`src/rtl/jtag_cmd_sequencer_if.sv`:
```
// jtag_cmd_sequencer_if: groups the command-FIFO pop port, the response-FIFO push port,
// the 32-bit bus master port and the status/control flags of the sequencer.
//   cmd_empty/cmd_data/cmd_rd_en : command FIFO read side (byte wide)
//   rsp_full/rsp_wr_en/rsp_data  : response FIFO write side (byte wide)
//   bus_*                        : req/ack bus master port
//   busy/bad_op/clr_err          : status and sticky-error clear
// Modport slave is the sequencer side; master is the environment side.
interface jtag_cmd_sequencer_if #(
    parameter int unsigned ADDR_W = 32,
    parameter int unsigned DATA_W = 32
);
    logic              cmd_empty;
    logic [7:0]        cmd_data;
    logic              cmd_rd_en;
    logic              rsp_full;
    logic              rsp_wr_en;
    logic [7:0]        rsp_data;
    logic              bus_req;
    logic              bus_wen;
    logic [ADDR_W-1:0] bus_addr;
    logic [DATA_W-1:0] bus_wdata;
    logic              bus_ack;
    logic [DATA_W-1:0] bus_rdata;
    logic              bus_err;
    logic              busy;
    logic              bad_op;
    logic              clr_err;

    modport slave (
        input  cmd_empty, cmd_data, rsp_full, bus_ack, bus_rdata, bus_err, clr_err,
        output cmd_rd_en, rsp_wr_en, rsp_data, bus_req, bus_wen, bus_addr, bus_wdata,
               busy, bad_op
    );

    modport master (
        output cmd_empty, cmd_data, rsp_full, bus_ack, bus_rdata, bus_err, clr_err,
        input  cmd_rd_en, rsp_wr_en, rsp_data, bus_req, bus_wen, bus_addr, bus_wdata,
               busy, bad_op
    );
endinterface

```
`src/rtl/jtag_cmd_sequencer.sv`:
```
// jtag_cmd_sequencer: TCK-domain controller that pops little-endian command packets
// (opcode, address, optional write data) from the command FIFO, runs one req/ack bus
// transaction with a timeout, and pushes read data plus a status byte into the
// response FIFO.
//   TCK  : clock, all logic on posedge
//   TRST : asynchronous active-low reset
//   sif  : slave modport carrying the command, response, bus and status signals
// Status byte: 0x00 ok, 0x01 bus error, 0x02 timeout.
module jtag_cmd_sequencer #(
    parameter int unsigned ADDR_W  = 32,
    parameter int unsigned DATA_W  = 32,
    parameter int unsigned TIMEOUT = 255
) (
    input logic                 TCK,
    input logic                 TRST,
    jtag_cmd_sequencer_if.slave sif
);
    localparam int unsigned ABYTES = ADDR_W / 8;
    localparam int unsigned DBYTES = DATA_W / 8;
    localparam int unsigned MAXB   = (ABYTES > DBYTES) ? ABYTES : DBYTES;
    // Must also hold DBYTES, the index of the trailing status byte in a read response.
    localparam int unsigned CNT_W  = $clog2(MAXB + 1);

    typedef enum logic [2:0] {StIdle, StAddr, StWdata, StBus, StRsp} state_e;

    state_e            state_q;
    logic [CNT_W-1:0]  cnt_q;
    logic [7:0]        tmo_q;
    logic [ADDR_W-1:0] addr_q;
    logic [DATA_W-1:0] wdata_q;
    logic [DATA_W-1:0] rdata_q;   // doubles as the response shift register
    logic [7:0]        status_q;
    logic [7:0]        rsp_data_q;
    logic              is_wr_q;
    logic              bus_req_q;
    logic              bad_op_q;

    logic              pop;
    logic              push;
    logic              a_last;
    logic              d_last;
    logic              rsp_last;
    logic              tmo_hit;
    logic [7:0]        ack_status;
    logic [DATA_W-1:0] rd_shift;

    always_comb begin
        pop        = (state_q inside {StIdle, StAddr, StWdata}) && !sif.cmd_empty;
        push       = (state_q == StRsp) && !sif.rsp_full;
        a_last     = (cnt_q == CNT_W'(ABYTES - 1));
        d_last     = (cnt_q == CNT_W'(DBYTES - 1));
        rsp_last   = is_wr_q || (cnt_q == CNT_W'(DBYTES));
        tmo_hit    = (tmo_q == 8'(TIMEOUT - 1));
        ack_status = sif.bus_err ? 8'h01 : 8'h00;
        rd_shift   = rdata_q >> 8;
    end

    assign sif.cmd_rd_en = pop;
    assign sif.rsp_wr_en = push;
    assign sif.rsp_data  = rsp_data_q;
    assign sif.bus_req   = bus_req_q;
    assign sif.bus_wen   = is_wr_q;
    assign sif.bus_addr  = addr_q;
    assign sif.bus_wdata = wdata_q;
    assign sif.busy      = (state_q != StIdle);
    assign sif.bad_op    = bad_op_q;

    always_ff @(posedge TCK or negedge TRST) begin
        if (!TRST) begin
            state_q    <= StIdle;
            cnt_q      <= '0;
            tmo_q      <= '0;
            addr_q     <= '0;
            wdata_q    <= '0;
            rdata_q    <= '0;
            status_q   <= '0;
            rsp_data_q <= '0;
            is_wr_q    <= 1'b0;
            bus_req_q  <= 1'b0;
            bad_op_q   <= 1'b0;
        end else begin
            // A set in the Idle branch below overrides this clear.
            if (sif.clr_err) bad_op_q <= 1'b0;

            unique case (state_q)
                StIdle: begin
                    if (pop) begin
                        cnt_q <= '0;
                        case (sif.cmd_data)
                            8'h00: ;
                            8'h01: begin is_wr_q <= 1'b1; state_q <= StAddr; end
                            8'h02: begin is_wr_q <= 1'b0; state_q <= StAddr; end
                            default: bad_op_q <= 1'b1;
                        endcase
                    end
                end
                StAddr: begin
                    if (pop) begin
                        addr_q[{cnt_q, 3'b000} +: 8] <= sif.cmd_data;
                        if (a_last) begin
                            cnt_q <= '0;
                            if (is_wr_q) begin
                                state_q <= StWdata;
                            end else begin
                                state_q   <= StBus;
                                bus_req_q <= 1'b1;
                                tmo_q     <= '0;
                            end
                        end else begin
                            cnt_q <= cnt_q + 1'b1;
                        end
                    end
                end
                StWdata: begin
                    if (pop) begin
                        wdata_q[{cnt_q, 3'b000} +: 8] <= sif.cmd_data;
                        if (d_last) begin
                            cnt_q     <= '0;
                            state_q   <= StBus;
                            bus_req_q <= 1'b1;
                            tmo_q     <= '0;
                        end else begin
                            cnt_q <= cnt_q + 1'b1;
                        end
                    end
                end
                StBus: begin
                    // Ack is checked first so it wins over a coincident timeout.
                    if (sif.bus_ack) begin
                        bus_req_q  <= 1'b0;
                        state_q    <= StRsp;
                        cnt_q      <= '0;
                        status_q   <= ack_status;
                        rdata_q    <= sif.bus_err ? '0 : sif.bus_rdata;
                        rsp_data_q <= is_wr_q ? ack_status
                                              : (sif.bus_err ? 8'h00 : sif.bus_rdata[7:0]);
                    end else if (tmo_hit) begin
                        bus_req_q  <= 1'b0;
                        state_q    <= StRsp;
                        cnt_q      <= '0;
                        status_q   <= 8'h02;
                        rdata_q    <= '0;
                        rsp_data_q <= is_wr_q ? 8'h02 : 8'h00;
                    end else begin
                        tmo_q <= tmo_q + 8'd1;
                    end
                end
                StRsp: begin
                    if (push) begin
                        if (rsp_last) begin
                            state_q <= StIdle;
                        end else begin
                            cnt_q      <= cnt_q + 1'b1;
                            rdata_q    <= rd_shift;
                            rsp_data_q <= d_last ? status_q : rd_shift[7:0];
                        end
                    end
                end
                default: state_q <= StIdle;
            endcase
        end
    end
endmodule

```
`src/flat_wrapper.sv`:
```
// flat-port wrapper written by rule: the top's interface ports become plain ports
module jtag_cmd_sequencer_flat 
#(
    parameter int unsigned ADDR_W  = 32,
    parameter int unsigned DATA_W  = 32,
    parameter int unsigned TIMEOUT = 255
)
  (TCK, TRST, sif_cmd_empty, sif_cmd_data, sif_rsp_full, sif_bus_ack, sif_bus_rdata, sif_bus_err, sif_clr_err, sif_cmd_rd_en, sif_rsp_wr_en, sif_rsp_data, sif_bus_req, sif_bus_wen, sif_bus_addr, sif_bus_wdata, sif_busy, sif_bad_op);
  jtag_cmd_sequencer_if #(.ADDR_W(ADDR_W), .DATA_W(DATA_W)) sif_i ();
  input logic TCK;
  input logic TRST;
  input wire logic [$bits(sif_i.cmd_empty)-1:0] sif_cmd_empty;
  input wire logic [$bits(sif_i.cmd_data)-1:0] sif_cmd_data;
  input wire logic [$bits(sif_i.rsp_full)-1:0] sif_rsp_full;
  input wire logic [$bits(sif_i.bus_ack)-1:0] sif_bus_ack;
  input wire logic [$bits(sif_i.bus_rdata)-1:0] sif_bus_rdata;
  input wire logic [$bits(sif_i.bus_err)-1:0] sif_bus_err;
  input wire logic [$bits(sif_i.clr_err)-1:0] sif_clr_err;
  output wire logic [$bits(sif_i.cmd_rd_en)-1:0] sif_cmd_rd_en;
  output wire logic [$bits(sif_i.rsp_wr_en)-1:0] sif_rsp_wr_en;
  output wire logic [$bits(sif_i.rsp_data)-1:0] sif_rsp_data;
  output wire logic [$bits(sif_i.bus_req)-1:0] sif_bus_req;
  output wire logic [$bits(sif_i.bus_wen)-1:0] sif_bus_wen;
  output wire logic [$bits(sif_i.bus_addr)-1:0] sif_bus_addr;
  output wire logic [$bits(sif_i.bus_wdata)-1:0] sif_bus_wdata;
  output wire logic [$bits(sif_i.busy)-1:0] sif_busy;
  output wire logic [$bits(sif_i.bad_op)-1:0] sif_bad_op;
  assign sif_i.cmd_empty = sif_cmd_empty;
  assign sif_i.cmd_data = sif_cmd_data;
  assign sif_i.rsp_full = sif_rsp_full;
  assign sif_i.bus_ack = sif_bus_ack;
  assign sif_i.bus_rdata = sif_bus_rdata;
  assign sif_i.bus_err = sif_bus_err;
  assign sif_i.clr_err = sif_clr_err;
  assign sif_cmd_rd_en = sif_i.cmd_rd_en;
  assign sif_rsp_wr_en = sif_i.rsp_wr_en;
  assign sif_rsp_data = sif_i.rsp_data;
  assign sif_bus_req = sif_i.bus_req;
  assign sif_bus_wen = sif_i.bus_wen;
  assign sif_bus_addr = sif_i.bus_addr;
  assign sif_bus_wdata = sif_i.bus_wdata;
  assign sif_busy = sif_i.busy;
  assign sif_bad_op = sif_i.bad_op;
  jtag_cmd_sequencer #(.ADDR_W(ADDR_W), .DATA_W(DATA_W), .TIMEOUT(TIMEOUT)) u_core (.TCK(TCK), .TRST(TRST), .sif(sif_i));
endmodule
```
`config.mk`:
```
export PLATFORM = ihp-sg13g2
export DESIGN_NAME = jtag_cmd_sequencer_flat
export DESIGN_NICKNAME = d
export VERILOG_FILES = /design/src/rtl/jtag_cmd_sequencer_if.sv /design/src/rtl/jtag_cmd_sequencer.sv /design/src/flat_wrapper.sv
export SDC_FILE = /design/constraint.sdc
export NUM_CORES = 1
export LEC_CHECK = 0
export ABC_AREA = 1
export ABC_CLOCK_PERIOD_IN_PS = 1200
export BUFFER_PORTS_ARGS = -buffer_cell sg13g2_buf_2
export CORE_ASPECT_RATIO = 0.6
export CORE_MARGIN = 25
export CORE_UTILIZATION = 49
export DETAILED_ROUTE_END_ITERATION = 16
export GPL_ROUTABILITY_DRIVEN = 0
export GPL_TIMING_DRIVEN = 0
export PLACE_DENSITY = 0.88
export SYNTH_ARGS = -nofsm -noshare
export SYNTH_HDL_FRONTEND = slang
export SYNTH_SLANG_ARGS = --single-unit
```
`constraint.sdc`:
```
create_clock -name TCK -period 1.2 [get_ports TCK]
set_clock_uncertainty 0.15 [all_clocks]
set_input_delay 0.06 -clock TCK [delete_from_list [all_inputs] [get_ports TCK]]
set_output_delay 0.06 -clock TCK [all_outputs]
set_load 0.05 [all_outputs]
```
==> flow_summary.toml, run 1 <==
[synth]
synth.net_count = 599
netlist_area_um2 = 9530
synth-seq-area-share_pct = 59.1
post_synth_num_cell_types = 25
synthesis.instances = 552
post_synth_main_area_contributors = "sg13g2_dfrbpq_1 (59%), sg13g2_nand2_1 (9.7%), sg13g2_o21ai_1 (7.2%)"
synth.yosys.warnings = 1
synth_top_area_share_pct = 59.1
postSynthRegisterBits = 115
syn_avg_cell_area_um2 = 17.3
synthDominantAreaCellType = "sg13g2_dfrbpq_1"

[grt]
grt_start_max_net_pins = 17
grtUsageTotal_pct = 11.2
initial_antenna_violation_count = 0
grt_pass1_wl_um = 44700
first_global_vias = 5666
globalRoute.totalOverflow = 0

[timing]
rsz0062_at_grt = "yes"
tightest_slew_ps = 313
final_hold_vios = 0
fin_hold_ws_ps = 65.5
timing_limited_maximum_frequency_mhz = 606
max_slew_violations = 0
share_of_the_cycle_needed_by_the_critical_path_after_routing_pct = 138
timing.final.setup_violations = 117
finalSetupTns_ps = -33900
finalWorstPathRequiredPeriod_ps = 1650
drv_fanout = 1
fin_worst_setup_slack_ps = -451
worst_slew_margin_rel_pct = 87.5

[floorplan]
design.die.area_um2 = 36300
placeableCoreArea_um2 = 19000
boundaryPins = 125
n_tap_cell = 0
start_util_pct = 50.1
dieWidth_um = 230
rows = 28
die_height_um = 158

[layout]
antenna_cells = 0
fin_nets = 933
final.fill_count = 551
final_cell_count_no_fill = 897
drive_above_1_share_pct = 43.7
layout-area-overhead-vs-synth_pct = 60.4
total_non_filler_cell_area_in_the_finished_layout_um2 = 15300

[setup_path]
critical_path.max_stage_delay_ps = 210
start_kind = "flip-flop"
critical_path.slowest_cell = "sg13g2_dfrbpq_2"
worst-path-max-fanout = 8
setup.worst_path.end_class = "flip-flop"
critical_path.cell_chain = "nand2_1, nor2_2, nand2_2, nand3_1, buf_4, nand3_1, buf_8, buf_8, buf_16, buf_16, o21ai_1"
regToRegSetupSlack_ps = -450
crit_path_category = "flip-flop to flip-flop"
worst_ep_arrival_time_ps = 1710
worstPathRequired_ps = 1260

[detailed_routing]
detailedRoute.firstIterationViolations = 796
route.vias.total = 6277
number_of_routed_nets_with_antenna_violations = 0
drc_errors = 0
route.detailed.vias_per_inst = 7.00
routed_wirelength_um = 36000
drtPass1Iterations = 5
avgRoutedWirePerCell_um = 40.1

[placement]
dpl-instance-area_um2 = 11000
post_placement_worst_setup_slack_ps = -622
dp_cells = 719
place.port_buffers = 124
dp.final_hpwl_um = 18400

[clock_network]
tritoncts.num_buffers = 49
tritoncts = "done"
clock-sinks = 115
clkTransAtPathRegs_ps = 20
cts.root.buffer_cell = "sg13g2_buf_8"
cts_max_level = 5
clkLatencyLatePin_ps = 370
cts_max_path_buffers = 3

[hold_path]
min_path_type = "input port to flip-flop"

[power]
power_density_of_the_placed_cells_nw_per_um2 = 1420
peakVddDrop_uv = 61300
power.leakage_nw = 438

[outcome]
status = "finished with violations"
violations = "max-fanout violations, negative setup slack"

[flow_run]
max_cap_viols = 0
[stage by stage]
stage          util (%)  power (W)
4_1_cts            76.3     0.0203
3_3_place_gp       56.4     0.0131
2_1_floorplan         -     0.0115
3_5_place_dp       58.0     0.0134
6_report           80.4     0.0217
5_1_grt            80.4     0.0224
[synthesized netlist by cell type]
cell type / count
sg13g2_buf_8: 13
sg13g2_nand2_2: 7
sg13g2_a21oi_2: 1
sg13g2_nor2_2: 4
sg13g2_nand2b_1: 5
sg13g2_nor2b_1: 8
sg13g2_nor4_1: 1
sg13g2_xnor2_1: 1
sg13g2_nand2_1: 127
sg13g2_inv_2: 6
sg13g2_nor3_2: 1
sg13g2_inv_4: 2
sg13g2_nor3_1: 7
sg13g2_o21ai_1: 76
sg13g2_nor2_1: 55
sg13g2_buf_4: 11
sg13g2_buf_2: 3
sg13g2_dfrbpq_1: 115
sg13g2_inv_1: 26
sg13g2_nor4_2: 1
sg13g2_nand2b_2: 1
sg13g2_a22oi_1: 24
sg13g2_mux2_1: 1
sg13g2_nand3_1: 16
sg13g2_a21oi_1: 40
[layout by cell type (no fill, tap or decap), types with 14 or more instances in the layout]
master                instances
sg13g2_a21oi_1               14
sg13g2_nand2_2               45
sg13g2_buf_16                32
sg13g2_buf_8                 64
sg13g2_nand2_1               89
sg13g2_buf_4                 15
sg13g2_buf_2                147
sg13g2_nor2_1                34
sg13g2_a22oi_1               24
sg13g2_dfrbpq_2              14
sg13g2_buf_1                 49
sg13g2_dlygate4sd3_1         52
sg13g2_nor2_2                25
sg13g2_nand3_1               16
sg13g2_o21ai_1               76
sg13g2_a21oi_2               27
sg13g2_dfrbpq_1             101
sg13g2_inv_1                 33
[power breakdown]
group          switching, W  total [W]  internal, W
Clock               0.00166    0.00564      0.00398
Combinational       0.00487    0.00810      0.00323
Sequential         0.000720    0.00800      0.00728
Total               0.00725     0.0217       0.0145
[state kept, by name, indices dropped and copies added, names as in the netlist]
register / cells
u_core.sif.bus_addr: 32
u_core.sif.bus_wdata: 32
u_core.rdata_q: 24
u_core.sif.rsp_data: 8
u_core.tmo_q: 8
u_core.cnt_q: 3
u_core.state_q: 3
u_core.status_q: 2
u_core.sif.bad_op: 1
u_core.sif.bus_req: 1
u_core.sif.bus_wen: 1
[worst paths after layout]
check / start / to / depth (start not counted)
worst max-delay path: u_core.tmo_q[5]$_DFFE_PN0P_ / u_core.sif.rsp_data[6]$_DFFE_PN0P_ / 11
worst min-delay path: sif_clr_err / u_core.sif.bad_op$_DFF_PN0_ / 3
worst max register to register: u_core.tmo_q[5]$_DFFE_PN0P_ / u_core.sif.rsp_data[6]$_DFFE_PN0P_ / 11
worst min register to register: u_core.sif.bus_wdata[0]$_DFFE_PN0P_ / u_core.sif.bus_wdata[0]$_DFFE_PN0P_ / 2
max in group asynchronous: TRST / u_core.rdata_q[15]$_DFFE_PN0P_ / 5
min in group asynchronous: TRST / u_core.status_q[0]$_DFFE_PN0P_ / 3
[cell type report]
type / instances / area, um2 / share of cell area [%]
Sequential cell: 115 / 5660 / 37.0
Multi-Input combinational cell: 376 / 3570 / 23.4
Buffer: 23 / 524 / 3.43
Clock buffer: 49 / 1500 / 9.84
Timing Repair Buffer: 287 / 3690 / 24.1
Inverter: 34 / 261 / 1.71
Clock inverter: 13 / 70.8 / 0.463
[worst max-delay path: cells and delay by family (launching register included)]
kind,cells,cell delay [ps]
and+or+nand+nor,5,520
AOI/OAI and AO/OA,1,130
DFF,1,210
buffers and inverters,5,480
[layer usage]
layer / GRT usage, % / wire length [um] / vias to the layer above
Metal5: 0 / 109 / -
Metal4: 2.08 / 5200 / 17
Metal3: 15.4 / 13400 / 618
Metal2: 29.3 / 17200 / 3030
Metal1: - / - / 2612
[repair_timing]
item                                   CTS  global route
pin swaps                               38            33
gates resized for setup                132           110
setup buffers                           40            32
setup endpoints to repair              116           150
hold buffers                            51             1
endpoints found under the hold margin   79             1
[cells by family (layout without fill, tap and decap cells)]
group	after synthesis	count (layout)	synth area share, %
simple gates	233	233	19.2
compound gates	141	141	13.9
flops	115	115	59.1
buf+inv	61	406	7.35
mux	1	1	0.190
xor+xnor	1	1	0.152
Note: power is estimated with default switching activity, not from simulation.
==> run 2, diff against run 1 <==
--- a/config.mk
+++ b/config.mk
@@ -18,3 +18,4 @@
 export SYNTH_ARGS = -nofsm -noshare
 export SYNTH_HDL_FRONTEND = slang
 export SYNTH_SLANG_ARGS = --single-unit
+export TNS_END_PERCENT = 30
==> flow_summary.toml, run 2 (synthesis gave the netlist of run 1 again) <==
[detailed_routing]
drc_errors = 0
avgRoutedWirePerCell_um = 37.7
drtPass1Iterations = 4
route.top_layer_used = "Metal5"
routed_wirelength_um = 33500
route.detailed.vias_per_inst = 6.89
metal3_wirelength_um = 12200
route.vias.total = 6124
detailedRoute.firstIterationViolations = 793
wl_metal4_um = 4760
wl_metal2_um = 16400
number_of_routed_nets_with_antenna_violations = 0

[layout]
layout_common_cells = "sg13g2_buf_2 (136), sg13g2_nand2_1 (110), sg13g2_dfrbpq_1 (102)"
drive_above_1_share_pct = 35.8
layout_commonest_cell = "sg13g2_buf_2"
layout-area-overhead-vs-synth_pct = 54.6
antenna_cells = 0
final.fill_count = 626
fin_nets = 925
final_core_utilization_pct = 77.5

[timing]
max_slew_violations = 0
worst_slew_margin_rel_pct = 88.4
fin_worst_setup_slack_ps = -353
share_of_the_cycle_needed_by_the_critical_path_after_routing_pct = 129
timing.final.setup_violations = 118
drv_fanout = 1
timing_limited_maximum_frequency_mhz = 644
final_hold_vios = 0
fin_hold_ws_ps = 45.5
finalWorstPathRequiredPeriod_ps = 1550
tightest_slew_ps = 290
rsz0062_at_grt = "yes"

[hold_path]
min_path_type = "input port to async pin"

[clock_network]
clock-sinks = 115
cts_max_path_buffers = 3
tritoncts = "done"
clkLatencyLatePin_ps = 370
cts.root.buffer_cell = "sg13g2_buf_8"
tritoncts.num_buffers = 49
clkTransAtPathRegs_ps = 20
cts_max_level = 5

[setup_path]
crit_path_category = "input port to flip-flop"
critical_path.max_stage_delay_ps = 440
critical_path.cell_chain = "buf_2, dlygate4sd3_1, inv_1, nor2_1, nand2_1, inv_2, buf_1, a22oi_1, o21ai_1"
worst_ep_arrival_time_ps = 1620
start_kind = "input port"
critical_path.slowest_cell = "sg13g2_dlygate4sd3_1"
setup.worst_path.end_class = "flip-flop"
timing.critical_path.buf_inv = 5
worstPathRequired_ps = 1260
worst-path-max-fanout = 5
timing.critical_path.max_delay_family = "buffers and inverters"

[outcome]
violations = "max-fanout violations, negative setup slack"
status = "finished with violations"

[floorplan]
die_height_um = 158
n_tap_cell = 0
design.die.area_um2 = 36300
dieWidth_um = 230
placeableCoreArea_um2 = 19000
rows = 28
start_util_pct = 50.1
boundaryPins = 125

[grt]
globalRoute.totalOverflow = 0
first_global_vias = 5650
grt_pass1_wl_um = 45100
grtUsageTotal_pct = 11.3
initial_antenna_violation_count = 0
grt_start_max_net_pins = 17

[placement]
place.port_buffers = 124
dp.final_hpwl_um = 18000

[power]
switching_share_pct = 33.0
power.leakage_nw = 448
cell_internal_pwr_w = 0.0142
power_density_of_the_placed_cells_nw_per_um2 = 1440
p_comb_share_pct = 35.4
peakVddDrop_uv = 17500
sequential_share_of_power_pct = 37.6
power.net_switching_w = 0.00698
clockPowerShare_pct = 27.0

[flow_run]
max_cap_viols = 0
==> run 2: cell types whose count changed in the layout (fill, tap and decap cells not counted), sizes merged <==
cell / previous run / this run
buf: 307 / 301
dlygate4sd3: 52 / 50
==> run 2: final cells by class <==
cell class	instances	area (um2)	area share (%)
clock buffers	49	1500	10.2
plain buffers	23	543	3.68
multi-input cells	376	3370	22.9
clock inverters	13	70.8	0.481
repair buffers	279	3350	22.7
flip-flops and latches	115	5660	38.4
inverters	34	236	1.60
==> run 2: power groups by stage <==
stage               Combinational (W)  Sequential, W  Clock, W
global route                  0.00782        0.00805   0.00591
finish                        0.00749        0.00796   0.00572
global placement              0.00529        0.00778         0
detailed placement            0.00554        0.00783         0
CTS                           0.00663        0.00785   0.00557
floorplan                     0.00213        0.00941         0
==> run 2: metal layers <==
metal	vias up	global-route usage, %
Metal5	-	0.106
Metal4	30	1.80
Metal3	567	15.4
Metal2	2930	29.8
Metal1	2597	-
==> run 2: timing repair <==
action                     CTS  global route
gates cloned                 0             0
gates resized for setup    110            40
hold endpoints to repair    88             0
hold buffers                50             0
setup endpoints to repair  115           118
pin swaps                   38            18
setup buffers               27            34
==> run 2: worst min-delay path: cells and delay by family <==
family,cells,cell delay [ps]
buf+inv,3,360
==> run 2: per-stage QoR <==
| step | setup slack (ps) | TNS, ps | instances | cell area (um2) | total power [W] |
|---|---|---|---|---|---|
| 2_1_floorplan | -22.1 | -634 | 552 | 9570 | 0.0115 |
| 3_3_place_gp | -610 | -73430 | 676 | 10700 | 0.0131 |
| 3_5_place_dp | -654 | -43850 | 720 | 11000 | 0.0134 |
| 4_1_cts | -223 | -11430 | 855 | 14200 | 0.0201 |
| 5_1_grt | -397 | -26650 | 889 | 14700 | 0.0218 |
| 6_report | -353 | -22570 | 889 | 14700 | 0.0212 |
==> run 2: worst paths after layout <==
check,from,to,slack (ps),cells past startpoint
worst min-delay path,TRST,u_core.sif.bus_wdata[0]$_DFFE_PN0P_,50,3
min in group TCK,sif_bus_rdata[31],u_core.rdata_q[31]$_DFFE_PN0P_,90,4
worst max-delay path,sif_bus_ack,u_core.rdata_q[8]$_DFFE_PN0P_,-350,9
worst max register to register,u_core.state_q[0]$_DFFE_PN0P_,u_core.rdata_q[17]$_DFFE_PN0P_,-300,11
worst min register to register,u_core.sif.bus_wdata[2]$_DFFE_PN0P_,u_core.sif.bus_wdata[2]$_DFFE_PN0P_,140,2
max in group asynchronous,TRST,u_core.sif.bus_wdata[29]$_DFFE_PN0P_,100,6
==> run 3, diff against run 2 <==
--- a/config.mk
+++ b/config.mk
@@ -5,7 +5,6 @@
 export SDC_FILE = /design/constraint.sdc
 export NUM_CORES = 1
 export LEC_CHECK = 0
-export ABC_AREA = 1
 export ABC_CLOCK_PERIOD_IN_PS = 1200
 export BUFFER_PORTS_ARGS = -buffer_cell sg13g2_buf_2
 export CORE_ASPECT_RATIO = 0.6
==> flow_summary.toml, run 3 <==
[synth]
synth.net_count = 521
synth_compound_gate_area_share_pct = 10.2
syn_avg_cell_area_um2 = 20.1
synth_top_area_share_pct = 59.2
post_synth_num_cell_types = 29
synth-seq-area-share_pct = 59.2
synth.yosys.warnings = 1
synthTopCellsByCount = "sg13g2_dfrbpq_1 (115), sg13g2_mux2_1 (69), sg13g2_o21ai_1 (52), sg13g2_nand3_1 (36), sg13g2_buf_1 (32)"
synthDominantAreaCellType = "sg13g2_dfrbpq_1"
synthesis.instances = 474
post_synth_and_or_nand_nor_area_fraction_pct = 12.6
netlist_area_um2 = 9520
synthMuxAreaShare_pct = 13.2
postSynthRegisterBits = 115
synth_comb_area_leader = "multiplexers"
fraction_of_synthesized_cell_area_in_xor_and_xnor_cells_pct = 0.153
post_synth_main_area_contributors = "sg13g2_dfrbpq_1 (59%), sg13g2_mux2_1 (13%), sg13g2_o21ai_1 (5.0%)"
post-synth-top-count-cell = "sg13g2_dfrbpq_1"
synthFlopType = "sg13g2_dfrbpq_1"

[setup_path]
worstReg2RegStart = "u_core.tmo_q[4]$_DFFE_PN0P_"
start_kind = "flip-flop"
crit_path_category = "flip-flop to flip-flop"
worstPathRequired_ps = 1250
crit_end = "u_core.rdata_q[10]$_DFFE_PN0P_"
regToRegSetupSlack_ps = -580
r2r_cells = 11
worst-path-max-fanout = 8
critical_path.slowest_cell = "sg13g2_nand4_1"
worst_ep_arrival_time_ps = 1830
crit_path_start = "u_core.tmo_q[4]$_DFFE_PN0P_"
r2r_end = "u_core.rdata_q[10]$_DFFE_PN0P_"
setup.worst_path.end_class = "flip-flop"
critical_path.max_stage_delay_ps = 210
critical_path.cell_chain = "nand4_1, nor4_2, buf_2, o21ai_1, buf_4, buf_8, and2_1, buf_8, buf_16, buf_16, o21ai_1"

[timing]
max_slew_violations = 0
finalWorstPathRequiredPeriod_ps = 1780
timing_limited_maximum_frequency_mhz = 562
tightest_slew_ps = 290
fin_worst_setup_slack_ps = -579
share_of_the_cycle_needed_by_the_critical_path_after_routing_pct = 148
worst_slew_margin_rel_pct = 88.4
timing.final.setup_violations = 118
rsz0062_at_grt = "yes"
fin_hold_ws_ps = 32.1
drv_fanout = 1
final_hold_vios = 0

[detailed_routing]
route.detailed.vias_per_inst = 7.26
avgRoutedWirePerCell_um = 42.3
drtPass1Iterations = 5
drc_errors = 0
detailedRoute.firstIterationViolations = 722
routed_wirelength_um = 33600
route.vias.total = 5760
number_of_routed_nets_with_antenna_violations = 0

[clock_network]
clkLatencyLatePin_ps = 370
tritoncts = "done"
cts_max_path_buffers = 3
clkTransAtPathRegs_ps = 20
cts_max_level = 5
clock-sinks = 115
tritoncts.num_buffers = 49
cts.root.buffer_cell = "sg13g2_buf_8"

[floorplan]
n_tap_cell = 0
start_util_pct = 50.2
design.die.area_um2 = 36300
placeableCoreArea_um2 = 18900
die_height_um = 158
boundaryPins = 125
dieWidth_um = 230
rows = 28

[layout]
layout-area-overhead-vs-synth_pct = 52.2
total_non_filler_cell_area_in_the_finished_layout_um2 = 14500
layout_common_cells = "sg13g2_buf_2 (130), sg13g2_dfrbpq_1 (108), sg13g2_buf_1 (83)"
drive_above_1_share_pct = 32.4
layout_commonest_cell = "sg13g2_buf_2"
fin_nets = 829
antenna_cells = 0
final_cell_count_no_fill = 793

[flow_run]
max_cap_viols = 0

[placement]
place.port_buffers = 117
dpl-instance-area_um2 = 11100
dp_cells = 644
post_placement_worst_setup_slack_ps = -659
dp.final_hpwl_um = 18100

[hold_path]
min_path_type = "input port to flip-flop"
hold_path_startpoint = "sif_rsp_full"
hold_depth = 7

[power]
power_density_of_the_placed_cells_nw_per_um2 = 1370
power.leakage_nw = 453
peakVddDrop_uv = 15500

[grt]
first_global_vias = 5531
grt_start_max_net_pins = 17
globalRoute.totalOverflow = 0
initial_antenna_violation_count = 0
grt_pass1_wl_um = 45700
grtUsageTotal_pct = 11.6

[outcome]
violations = "max-fanout violations, negative setup slack"
status = "finished with violations"
-- run 3: metal layers --
metal | track usage, % | routed length (um)
Metal2 | 29.8 | 15800
Metal3 | 16.0 | 13100
Metal4 | 2.46 | 4560
Metal5 | 0 | 90
-- run 3: power breakdown --
| group | switching, W | total, W | internal, W |
|---|---|---|---|
| sequential | 0.000643 | 0.00789 | 0.00725 |
| combinational | 0.00392 | 0.00632 | 0.00240 |
| clock | 0.00169 | 0.00567 | 0.00398 |
-- run 3: cells by family after synthesis --
family | Yosys count
AND/OR/NAND/NOR | 135
flip-flops | 115
AO/OA/AOI/OAI | 99
multiplexers | 69
buffers and inverters | 55
XOR/XNOR | 1
-- run 3: cell type report --
| cell class | count | area, um2 |
|---|---|---|
| buffer | 47 | 673 |
| clock buffer | 49 | 1500 |
| clock inverter | 13 | 70.8 |
| fill | 634 | 4470 |
| inverter | 7 | 43.5 |
| multi-input combinational | 304 | 3550 |
| sequential | 115 | 5650 |
| timing repair buffer | 258 | 3000 |
-- run 3: worst min path at each step --
| stage | to |
|---|---|
| after floorplan | u_core.cnt_q[0]$_DFFE_PN0P_ |
| after global placement | u_core.rdata_q[29]$_DFFE_PN0P_ |
| after detailed placement | u_core.rdata_q[27]$_DFFE_PN0P_ |
| after CTS | u_core.tmo_q[2]$_DFFE_PN0P_ |
| after global routing | u_core.cnt_q[2]$_DFFE_PN0P_ |
| final | u_core.cnt_q[2]$_DFFE_PN0P_ |
-- run 3: worst max-delay path, delay by kind of cell (launching register included) --
| kind | cells | cell delay, ps |
|---|---|---|
| AOI/OAI and AO/OA | 2 | 220 |
| buffers and inverters | 6 | 560 |
| DFF | 1 | 180 |
| and+or+nand+nor | 3 | 490 |
-- run 3: what timing repair did --
action,4_1_cts,5_1_grt
gates resized for setup,94,37
setup buffers,31,19
setup endpoints to repair,117,118
hold endpoints to repair,71,24
pin swaps,22,23
hold buffers,48,3
-- run 3: through the flow --
step                util [%]  TNS [ps]  total power, W
finish                  76.4    -32510          0.0199
CTS                     75.1    -15010          0.0192
global placement        56.5    -82290          0.0126
floorplan                  -     -5360          0.0112
detailed placement      58.6    -43320          0.0129
global route            76.4    -36600          0.0204
